==> config.mk <==
export PLATFORM = ihp-sg13g2
export DESIGN_NAME = seq_monitor_a3b
export DESIGN_NICKNAME = d
export VERILOG_FILES = /design/src/rtl/seq_mon_pkg.sv /design/src/rtl/sat_counter.sv /design/src/rtl/seq_monitor_a3b.sv
export SDC_FILE = /design/constraint.sdc
export NUM_CORES = 1
export LEC_CHECK = 0
export CORE_MARGIN = 20
export CORE_UTILIZATION = 35
export CTS_CLUSTER_DIAMETER = 40
export CTS_CLUSTER_SIZE = 6
export DETAILED_ROUTE_END_ITERATION = 6
export DONT_BUFFER_PORTS = 1
export PLACE_DENSITY_LB_ADDON = 0.05
export RECOVER_POWER = 25
export SLEW_MARGIN = 20
export SYNTH_ARGS = -nofsm -noshare
export SYNTH_HDL_FRONTEND = slang
export SYNTH_SLANG_ARGS = --single-unit
==> constraint.sdc <==
create_clock -name clk -period 1.6 [get_ports clk]
set_clock_uncertainty 0.1 [all_clocks]
set_input_delay 0.16 -clock clk [delete_from_list [all_inputs] [get_ports clk]]
set_output_delay 0.16 -clock clk [all_outputs]
set_load 0.05 [all_outputs]
==> src/rtl/seq_mon_pkg.sv <==
// Shared defaults and result encoding for the a ##DELAY b sequence monitor.
// Pure declarations: no logic, so there is no latency or flow control here.
package seq_mon_pkg;

    localparam int DEFAULT_DELAY = 3;
    localparam int DEFAULT_CNT_W = 16;

    typedef enum logic [1:0] {
        NONE       = 2'd0,
        PASS       = 2'd1,
        FAIL_EARLY = 2'd2,
        FAIL_LATE  = 2'd3
    } result_e;

endpackage

==> src/rtl/sat_counter.sv <==
// Saturating up-counter that adds 0..2 per cycle, with a synchronous clear.
// The new count is visible one cycle after the increment; there is no backpressure and it holds at all-ones.
module sat_counter #(
    parameter int W = 16
) (
    input  logic         clk,
    input  logic         rst_n,
    input  logic         clr_i,
    input  logic [1:0]   inc_i,
    output logic [W-1:0] cnt_o
);

    logic [W-1:0] cnt_q, cnt_d;
    logic [W:0]   sum;

    always_comb begin
        sum   = {1'b0, cnt_q} + (W+1)'(inc_i);
        cnt_d = cnt_q;
        if (clr_i) begin
            cnt_d = '0;
        end else if (sum[W]) begin
            cnt_d = '1;
        end else begin
            cnt_d = sum[W-1:0];
        end
    end

    always_ff @(posedge clk or negedge rst_n) begin
        if (!rst_n) begin
            cnt_q <= '0;
        end else begin
            cnt_q <= cnt_d;
        end
    end

    assign cnt_o = cnt_q;

endmodule

==> src/rtl/seq_monitor_a3b.sv <==
// Overlapping a ##DELAY b implication monitor with result pulses, saturating counters and first-fail capture.
// Results are registered one cycle after the resolving edge; there is no backpressure and one attempt can start per cycle.
module seq_monitor_a3b
    import seq_mon_pkg::*;
#(
    parameter int DELAY = DEFAULT_DELAY,
    parameter int CNT_W = DEFAULT_CNT_W
) (
    input  logic             clk,
    input  logic             rst_n,
    input  logic             en_i,
    input  logic             clr_i,
    input  logic             a_i,
    input  logic             b_i,
    output logic             pass_o,
    output logic             fail_o,
    output logic             fail_early_o,
    output logic             fail_late_o,
    output logic [CNT_W-1:0] pass_cnt_o,
    output logic [CNT_W-1:0] fail_cnt_o,
    output logic             first_fail_o,
    output logic [CNT_W-1:0] first_fail_ts_o,
    output logic             busy_o
);

    logic [DELAY-1:0] pend_q, pend_d;
    logic [CNT_W-1:0] ts_q, ts_d;
    logic [CNT_W-1:0] first_fail_ts_q, first_fail_ts_d;
    logic             pass_q, pass_d;
    logic             fail_q, fail_d;
    logic             fail_early_q, fail_early_d;
    logic             fail_late_q, fail_late_d;
    logic             first_fail_q, first_fail_d;
    logic             start;
    logic             start_a;
    logic [1:0]       pass_inc;
    logic [1:0]       fail_inc;
    result_e          early_res;
    result_e          late_res;

    always_comb begin
        start   = en_i & ~clr_i & (a_i | b_i);
        start_a = start & a_i;

        early_res = (start && !a_i) ? FAIL_EARLY : NONE;
        late_res  = NONE;
        // The oldest pending bit is the attempt started DELAY cycles ago.
        if (!clr_i && pend_q[DELAY-1]) begin
            late_res = b_i ? PASS : FAIL_LATE;
        end

        pend_d = '0;
        if (!clr_i) begin
            pend_d    = pend_q << 1;
            pend_d[0] = start_a;
        end

        ts_d = ts_q + CNT_W'(1);

        fail_early_d = (early_res == FAIL_EARLY);
        fail_late_d  = (late_res == FAIL_LATE);
        pass_d       = (late_res == PASS);
        fail_d       = fail_early_d | fail_late_d;

        pass_inc = {1'b0, pass_d};
        fail_inc = {1'b0, fail_early_d} + {1'b0, fail_late_d};

        first_fail_d    = first_fail_q;
        first_fail_ts_d = first_fail_ts_q;
        if (clr_i) begin
            first_fail_d    = 1'b0;
            first_fail_ts_d = '0;
        end else if (fail_d && !first_fail_q) begin
            first_fail_d    = 1'b1;
            first_fail_ts_d = ts_q;
        end
    end

    always_ff @(posedge clk or negedge rst_n) begin
        if (!rst_n) begin
            pend_q          <= '0;
            ts_q            <= '0;
            first_fail_ts_q <= '0;
            pass_q          <= 1'b0;
            fail_q          <= 1'b0;
            fail_early_q    <= 1'b0;
            fail_late_q     <= 1'b0;
            first_fail_q    <= 1'b0;
        end else begin
            pend_q          <= pend_d;
            ts_q            <= ts_d;
            first_fail_ts_q <= first_fail_ts_d;
            pass_q          <= pass_d;
            fail_q          <= fail_d;
            fail_early_q    <= fail_early_d;
            fail_late_q     <= fail_late_d;
            first_fail_q    <= first_fail_d;
        end
    end

    sat_counter #(.W(CNT_W)) u_pass_cnt (
        .clk   (clk),
        .rst_n (rst_n),
        .clr_i (clr_i),
        .inc_i (pass_inc),
        .cnt_o (pass_cnt_o)
    );

    sat_counter #(.W(CNT_W)) u_fail_cnt (
        .clk   (clk),
        .rst_n (rst_n),
        .clr_i (clr_i),
        .inc_i (fail_inc),
        .cnt_o (fail_cnt_o)
    );

    assign pass_o          = pass_q;
    assign fail_o          = fail_q;
    assign fail_early_o    = fail_early_q;
    assign fail_late_o     = fail_late_q;
    assign first_fail_o    = first_fail_q;
    assign first_fail_ts_o = first_fail_ts_q;
    assign busy_o          = |pend_q;

endmodule

==> impl_metrics.tcl, run 1 <==
set metrics [dict create \
    ioPinCount 60 \
    clock_path_buffers 2 \
    grt_util_all_layers_pct 5.79 \
    fanout_violations 2 \
    die_h_um 174 \
    syn_avg_cell_area_um2 18.9 \
    ir_drop_uv 3290 \
    ys_types 29 \
    drive_above_1_share_pct 6.60 \
    drt_wl_total_um 12800 \
    antenna_cells 0 \
    final.fill_count 1015 \
    ff2ff_setup_slack_ns 0.07 \
    slew_violations 0 \
    violations "max-fanout violations" \
    seqPwrFrac_pct 63.7 \
    r2r-start "first_fail_ts_o[6]$_DFFE_PN0P_" \
    rsz0062_at_grt "no" \
    timing.final.crit_share_pct 95.8 \
    rr_worst_depth 4 \
    grt_pass1_wl_um 19700 \
    relSlewSlack_pct 59.6 \
    crit_path_end_kind "flip-flop" \
    netSwitchingFraction_pct 15.8 \
    hold_start "clr_i" \
    startpoint_type "flip-flop" \
    grt_overflow 0 \
    yosysWarningCount 1 \
    clkTransAtPathRegs_ns 0.03 \
    r2r_end "first_fail_ts_o[6]$_DFFE_PN0P_" \
    fp.coreArea_um2 17100 \
    setup_viol 0 \
    regArea_um2 3530 \
    nets 424 \
    cts_sinks 72 \
    hold_depth 3 \
    routed_via_density 6.32 \
    p_leak_uw 0.649 \
    antenna_found_initial 0 \
    fin_tns_setup_ns 0 \
    syn-num-nets 338 \
    combPwrFrac_pct 3.6 \
    maxCapViolCount 0 \
    chipWidth_um 174 \
    hold_path.class "in2reg" \
    cts_tree "done" \
    dieArea_um2 30300 \
    synth_ff_type "dfrbpq_1" \
    netlist_area_um2 6280 \
    ys_seq_area_share_pct 56.2 \
    grt_max_degree 73 \
    cts_buffers 17 \
    crit_required_ns 1.71 \
    status "finished with violations" \
    synthToLayoutAreaGrowth_pct 18.9 \
    worst_pin_slew_ns 1.01 \
    drt-pass1-iter-count 6 \
    place.gp.congestion 0.518 \
    syn_inst 332 \
    cellPowerDensity_nw_per_um2 520 \
    period_minus_slack_ns 1.53 \
    power.internal_uw 3270 \
    arrival_ns 1.65 \
    initial_utilization_pct 36.6 \
    worstSkewPairLatency_ns 0.33 \
    final_cell_mix "dfrbpq_1, buf_1, dlygate4sd3_1, inv_1, nor2b_1" \
    cts.htree.levels 4 \
    drc_errors 0 \
    ys_seq_elements 72 \
    multiInputGateArea_um2 2480 \
    path_max_fanout 2 \
    dp_hpwl_um 7940 \
    hold_viol_final 0 \
    stdcell_count 424 \
    port_buffers 0 \
    first_iter_violations 116 \
    wl_per_cell_um 30.1 \
    p_clk_share_pct 32.7 \
    fin_util_pct 43.5 \
    dp_cells 360 \
    critPathKind "reg2reg" \
    setup.worst_path.end "first_fail_ts_o[6]$_DFFE_PN0P_" \
    nWellTaps 0 \
    num_rows 34 \
    switchingPower_uw 613 \
    detail-route-antenna-nets 0 \
    grt_pass1_vias 2757 \
    routed-via-count 2678 \
    cts_root_buf "buf_4" \
    fmax_ghz 0.652 \
    cp-startpoint "first_fail_ts_o[6]$_DFFE_PN0P_" \
    mostFrequentLayoutCell "dfrbpq_1" \
]
Yosys cell counts, types with 7 or more instances:
cell / n / area share (%)
nor2b_1: 27 / 3.9
nor2_1: 8 / 0.92
nand4_1: 18 / 3.1
o21ai_1: 12 / 1.7
buf_1: 10 / 1.2
mux2_1: 17 / 4.9
a21oi_1: 19 / 2.7
nand2_1: 19 / 2.2
dfrbpq_1: 72 / 56
xnor2_1: 20 / 4.6
nand3_1: 25 / 3.6
xor2_1: 7 / 1.6
inv_1: 21 / 1.8
nor3_1: 11 / 1.6
layer usage:
| layer | wire, um | vias to the layer above | global-route usage [%] |
|---|---|---|---|
| Metal4 | 105 | 0 | 0 |
| Metal3 | 5540 | 35 | 8.92 |
| Metal1 | - | 1407 | - |
| Metal5 | 0 | - | 0 |
| Metal2 | 7130 | 1236 | 14.9 |
repair_timing:
item / CTS / global route
setup buffers: 0 / 2
hold endpoints to repair: 126 / 73
resized for setup: 0 / 3
setup endpoints to repair: 0 / 10
hold buffers: 28 / 3
worst max-delay path: stages, from the launching register on:
cell and delay, ns:
dfrbpq_1 0.32, nor2b_1 0.16, dlygate4sd3_1 0.38, mux2_1 0.10, dlygate4sd3_1 0.36
registers in the layout, summed over array words and instances (netlist names):
name              count
fail_early_o          1
fail_late_o           1
fail_o                1
first_fail_o          1
first_fail_ts_o      16
pass_o                1
pend_q                3
ts_q                 16
u_fail_cnt.cnt_o     16
u_pass_cnt.cnt_o     16
layout make-up:
| type | instances | area share, % |
|---|---|---|
| inverters | 21 | 1.53 |
| flip-flops and latches | 72 | 47.3 |
| multi-input cells | 224 | 33.2 |
| clock inverters | 8 | 0.583 |
| clock buffers | 17 | 5.25 |
| repair buffers | 82 | 12.1 |
cell families after synthesis:
family / after synthesis / share of synthesized area (%)
xor gates and xnor gates: 27 / 6.24
buffers and inverters: 36 / 4.33
DFF: 72 / 56.2
AOI/OAI and AO/OA: 37 / 5.81
muxes: 17 / 4.91
and+or+nand+nor: 143 / 22.5
power groups by stage:
stage	Combinational [uW]	Sequential, uW	Clock (uW)
finish	141	2470	1270
global route	155	2470	1380
CTS	112	2470	1310
global placement	79.2	2500	0
detailed placement	79.5	2500	0
floorplan	53.0	2520	0
how the worst min path moves through the flow:
stage / endpoint / slack [ns]
after global routing: pass_o$_DFF_PN0_ / 0.04
after floorplan: fail_early_o$_DFF_PN0_ / 0.12
after global placement: fail_early_o$_DFF_PN0_ / 0.12
after detailed placement: fail_early_o$_DFF_PN0_ / 0.12
final: pass_o$_DFF_PN0_ / 0.03
after CTS: first_fail_ts_o[9]$_DFFE_PN0P_ / -0.13
metrics by stage:
| stage | setup WS [ns] | total power [uW] | hold WS (ns) | instance area [um2] |
|---|---|---|---|---|
| 2_1_floorplan | 0.208 | 2570 | 0.116 | 6280 |
| 3_3_place_gp | 0.180 | 2580 | 0.122 | 6440 |
| 3_5_place_dp | 0.183 | 2580 | 0.121 | 6440 |
| 4_1_cts | 0.00995 | 3890 | -0.135 | 7340 |
| 5_1_grt | 0.00239 | 4010 | 0.0449 | 7460 |
| 6_report | 0.0671 | 3880 | 0.0295 | 7460 |
No activity file was read; power rests on OpenSTA's default activity.
==> run 2, diff against run 1 <==
- HOLD_SLACK_MARGIN: default -> 0.12
- SLEW_MARGIN: 20 -> default
==> run 2 against run 1 <==
Net effect:
- the flow finishes with violations (negative hold slack, max-fanout violations)
- via count rose by 0.97%
- die area did not move
- register-to-register slack improved by 0.03 ns
- global-route usage fell by 0.10 points
- hold slack got worse by 0.23 ns
- count of clock-buffer cells in the layout did not move
- fmax rose by 2.3%
- sequential cell count did not move
- first-iteration DRC count rose by 2.6%
- largest cell class unchanged
- largest power group unchanged
==> impl_metrics.tcl, run 2 (synthesis results as in run 1) <==
set metrics [dict create \
    synthToLayoutAreaGrowth_pct 22.5 \
    mostFrequentLayoutCell "dfrbpq_1" \
    crit_slowest_cell "dlygate4sd3_1" \
    cellPowerDensity_nw_per_um2 503 \
    grt_pass1_wl_um 19600 \
    p_leak_uw 0.639 \
    clock_path_buffers 2 \
    wl_per_cell_um 28.3 \
    drive_above_1_share_pct 6.21 \
    initial_utilization_pct 36.6 \
    maxCapViolCount 0 \
    drt_wl_total_um 12300 \
    grt_overflow 0 \
    dieArea_um2 30300 \
    cts_sinks 72 \
    clkTransAtPathRegs_ns 0.03 \
    first_iter_violations 119 \
    fin_tns_setup_ns 0 \
    rr_worst_depth 7 \
    drc_errors 0 \
    final_cell_mix "dfrbpq_1, dlygate4sd3_1, buf_1, inv_1, nor2b_1" \
    setup.worst_path.end "u_pass_cnt.cnt_o[14]$_DFF_PN0_" \
    worst_pin_slew_ns 1.01 \
    total_power_uw 3870 \
    hold_path.class "in2reg" \
    fanout_violations 2 \
    ioPinCount 60 \
    num_rows 34 \
    violations "negative hold slack, max-fanout violations" \
    r2r_end "u_pass_cnt.cnt_o[14]$_DFF_PN0_" \
    drt-pass1-iter-count 4 \
    grt_use_metal4_pct 0 \
    routed_via_density 6.22 \
    path_max_fanout 7 \
    worstPathCellList "nand4_1, buf_4, nor4_2, buf_2, and4_1, nor3_1, dlygate4sd3_1" \
    cpPeakStageDelay_ns 0.38 \
    worstSkewPairLatency_ns 0.33 \
    cts_tree "done" \
    rsz0062_at_grt "no" \
    arrival_ns 1.61 \
    grt_util_all_layers_pct 5.69 \
    routed-via-count 2704 \
    cts_root_buf "buf_4" \
    port_buffers 0 \
    crit_required_ns 1.71 \
    grtUsagemetal2_pct 14.8 \
    wl_metal3_um 5180 \
    ir_drop_uv 3240 \
    nWellTaps 0 \
    antenna_found_initial 0 \
    critPathKind "reg2reg" \
    startpoint_type "flip-flop" \
    ff2ff_setup_slack_ns 0.10 \
    gr-usage-metal3_pct 8.70 \
    dr_wl_metal4_um 156 \
    cts.htree.levels 4 \
    place.gp.congestion 0.518 \
    relSlewSlack_pct 59.6 \
    crit_path_end_kind "flip-flop" \
    wl_metal2_um 6970 \
    hold_viol_final 24 \
    slew_violations 0 \
    antenna_cells 0 \
    status "finished with violations" \
    final.fill_count 1006 \
    detail-route-antenna-nets 0 \
    grt_max_degree 73 \
    hold-worst-slack_ns -0.198 \
    top_usage_layer "Metal2" \
    chipWidth_um 174 \
    cp-startpoint "u_pass_cnt.cnt_o[8]$_DFF_PN0_" \
    nets 435 \
    grt_pass1_vias 2817 \
    fmax_ghz 0.667 \
    dp_hpwl_um 7940 \
    r2r-start "u_pass_cnt.cnt_o[8]$_DFF_PN0_" \
    die_h_um 174 \
    timing.final.crit_share_pct 93.6 \
    setup_viol 0 \
    cts_buffers 17 \
    fp.coreArea_um2 17100 \
    period_minus_slack_ns 1.50 \
]
==> run 2: cell type report <==
type | count | area, um2 | area share (%)
repair buffers | 93 | 1130 | 14.7
multi-input cells | 224 | 2480 | 32.3
clock inverters | 8 | 43.5 | 0.566
flip-flops and latches | 72 | 3530 | 45.9
inverters | 21 | 114 | 1.49
clock buffers | 17 | 392 | 5.10
==> run 2: metrics by stage <==
stage          instance area, um2  hold WS, ns  cells  worst slack (ns)  util [%]
2_1_floorplan                6280        0.116    332             0.208         -
3_3_place_gp                 6440        0.122    360             0.180      37.6
3_5_place_dp                 6440        0.121    360             0.183      37.6
4_1_cts                      7630       -0.183    431            0.0129      44.5
5_1_grt                      7690       -0.175    435            0.0150      44.8
6_report                     7690       -0.198    435             0.102      44.8
==> run 2: how the worst min path moves through the flow <==
stage / startpoint / to / slack, ns / cells past startpoint
floorplan: a_i / fail_early_o$_DFF_PN0_ / 0.12 / 1
global route: clr_i / u_pass_cnt.cnt_o[7]$_DFF_PN0_ / -0.18 / 1
global placement: a_i / fail_early_o$_DFF_PN0_ / 0.12 / 1
detailed placement: a_i / fail_early_o$_DFF_PN0_ / 0.12 / 1
CTS: clr_i / u_pass_cnt.cnt_o[4]$_DFF_PN0_ / -0.18 / 1
finish: clr_i / u_pass_cnt.cnt_o[7]$_DFF_PN0_ / -0.20 / 1
==> run 2: routing by layer <==
metal   share of wire [%]  vias to the layer above
Metal5                  0                        -
Metal4                1.3                        0
Metal3                 42                       32
Metal2                 57                     1245
Metal1                  -                     1427
==> run 2: repair_timing <==
item,in CTS,in global routing
endpoints found under the hold margin,128,99
resized for setup,0,4
hold buffers,46,3
endpoints found under the setup margin,0,6
setup buffers,0,1
==> run 2: report_power, final <==
part | internal [uW] | switching [uW] | total (uW)
Combinational | 48.7 | 79.1 | 128
Sequential | 2450 | 19.6 | 2470
Clock | 767 | 497 | 1260
Total | 3270 | 596 | 3870
==> run 2: critical path: cells and delay by family, from the launching register on <==
kind | cells | cell delay [ns]
buffers and inverters | 3 | 0.64
and+or+nand+nor | 4 | 0.47
DFF | 1 | 0.18
==> run 3, diff against run 2 <==
- CAP_MARGIN: default -> 20
- PLACE_DENSITY_LB_ADDON: 0.05 -> 0.3
- SLEW_MARGIN: default -> 20
==> run 3 against run 2 <==
Net effect:
- via count grew 2.9%
- non-clock buffer count grew 3
- combinational power shrank 3%
- the flow still finishes with violations (negative hold slack, max-fanout violations)
- sequential cell count is the same
- fmax shrank 4.3%
- sequential power is essentially flat
- register-to-register slack lost 0.03 ns
- critical path depth shrank 1
- hold slack lost 0.014 ns
- total power is essentially flat
- global-route usage shrank 0.14 points
- die area is the same
==> impl_metrics.tcl, run 3 (synthesis results as in run 1) <==
set metrics [dict create \
    grt_max_degree 73 \
    cellPowerDensity_nw_per_um2 499 \
    setup_viol 0 \
    worst_pin_slew_ns 0.982 \
    detail-route-antenna-nets 0 \
    ir_drop_uv 11600 \
    synthToLayoutAreaGrowth_pct 23.3 \
    crit_required_ns 1.71 \
    port_buffers 0 \
    fin_tns_setup_ns 0 \
    antenna_cells 0 \
    hold_path.class "in2reg" \
    nets 438 \
    die_h_um 174 \
    startpoint_type "primary input" \
    mostFrequentLayoutCell "dfrbpq_1" \
    wl_per_cell_um 27.6 \
    worstSkewPairLatency_ns 0.33 \
    initial_utilization_pct 36.6 \
    cts_root_buf "buf_4" \
    worstPathCellList "dlygate4sd3_1, nand2b_1, a21o_1, or4_1, dlygate4sd3_1, nand3_1" \
    timing.final.crit_share_pct 97.9 \
    num_rows 34 \
    place.gp.congestion 0.524 \
    slew_violations 0 \
    cts_tree "done" \
    dp_hpwl_um 7830 \
    crit_slowest_cell "dlygate4sd3_1" \
    cpPeakStageDelay_ns 0.45 \
    drive_above_1_share_pct 6.62 \
    period_minus_slack_ns 1.57 \
    routed-via-count 2783 \
    cp_common_cell "dlygate4sd3_1" \
    setup_slack_ns 0.0339 \
    dr_wl_metal4_um 277 \
    critPathKind "in2reg" \
    grt_pass1_vias 2756 \
    ioPinCount 60 \
    grt_pass1_wl_um 19000 \
    dieArea_um2 30300 \
    dp_slack_ns 0.240 \
    antenna_found_initial 0 \
    violations "negative hold slack, max-fanout violations" \
    clock_path_buffers 2 \
    routed_via_density 6.35 \
    status "finished with violations" \
    wl_metal2_um 6650 \
    fp.coreArea_um2 17100 \
    hold-worst-slack_ns -0.211 \
    hold_viol_final 24 \
    p_leak_uw 0.640 \
    fanout_violations 2 \
    total_power_uw 3860 \
    final_cell_mix "dfrbpq_1, dlygate4sd3_1, buf_1, inv_1, nor2b_1" \
    first_iter_violations 128 \
    clkTransAtPathRegs_ns 0.03 \
    crit_path_end_kind "flip-flop" \
    chipWidth_um 174 \
    maxCapViolCount 0 \
    cts_buffers 17 \
    grt_overflow 0 \
    drt_wl_total_um 12100 \
    cts_sinks 72 \
    path_buf_inv 2 \
    wl_metal3_um 5170 \
    grt_util_all_layers_pct 5.55 \
    drc_errors 0 \
    relSlewSlack_pct 60.8 \
    fmax_ghz 0.639 \
    cts.htree.levels 4 \
    path_max_fanout 8 \
    critPathTopFamily "buffers and inverters" \
    drt-pass1-iter-count 4 \
    nWellTaps 0 \
    ff2ff_setup_slack_ns 0.07 \
    arrival_ns 1.68 \
]
==> run 3: cell types whose count changed in the layout (fill, tap and decap cells not counted), sizes merged <==
| cell | change |
|---|---|
| buf | +2 |
| dlygate4sd3 | +2 |
| dlygate4sd2 | -1 |
==> run 3: power breakdown <==
group          internal, uW  total, uW  switching (uW)
registers              2450       2480            22.9
clock network           768       1260             494
logic                  49.1        124            74.5
total                  3270       3860             592
==> run 3: per-stage QoR <==
stage	util, %	instance area (um2)	std cells
after floorplan	-	6280	332
after global placement	37.4	6410	357
after detailed placement	37.4	6410	357
after CTS	44.4	7620	429
after global routing	45.1	7740	438
final	45.1	7740	438
==> run 3: final cells by class <==
cell class | count | area, um2
inverter | 21 | 114
sequential | 72 | 3530
clock inverter | 8 | 43.5
clock buffer | 17 | 392
fill | 975 | 9410
multi-input combinational | 224 | 2510
timing repair buffer | 96 | 1150
==> run 3: path summary, 6_finish.rpt <==
kind / from / to / cells after the start
hold reg to reg: ts_q[11]$_DFF_PN0_ / ts_q[11]$_DFF_PN0_ / 1
min in group asynchronous: rst_n / ts_q[9]$_DFF_PN0_ / 2
max in group asynchronous: rst_n / u_pass_cnt.cnt_o[14]$_DFF_PN0_ / 2
setup / recovery: b_i / u_fail_cnt.cnt_o[7]$_DFF_PN0_ / 6
setup reg to reg: pend_q[2]$_DFF_PN0_ / u_pass_cnt.cnt_o[5]$_DFF_PN0_ / 6
hold / removal: clr_i / u_pass_cnt.cnt_o[7]$_DFF_PN0_ / 1
==> run 3: what timing repair did <==
item	4_1_cts	5_1_grt
resized for setup	0	8
setup buffers	0	6
endpoints found under the hold margin	128	104
hold buffers	47	3
endpoints found under the setup margin	0	6
==> run 3: routing by layer <==
metal   up-vias  track usage (%)  part of all wire, %
Metal3       55             8.18                   43
Metal1     1433                -                    -
Metal2     1295             14.8                   55
Metal5        -                0                    0
Metal4        0                0                  2.3
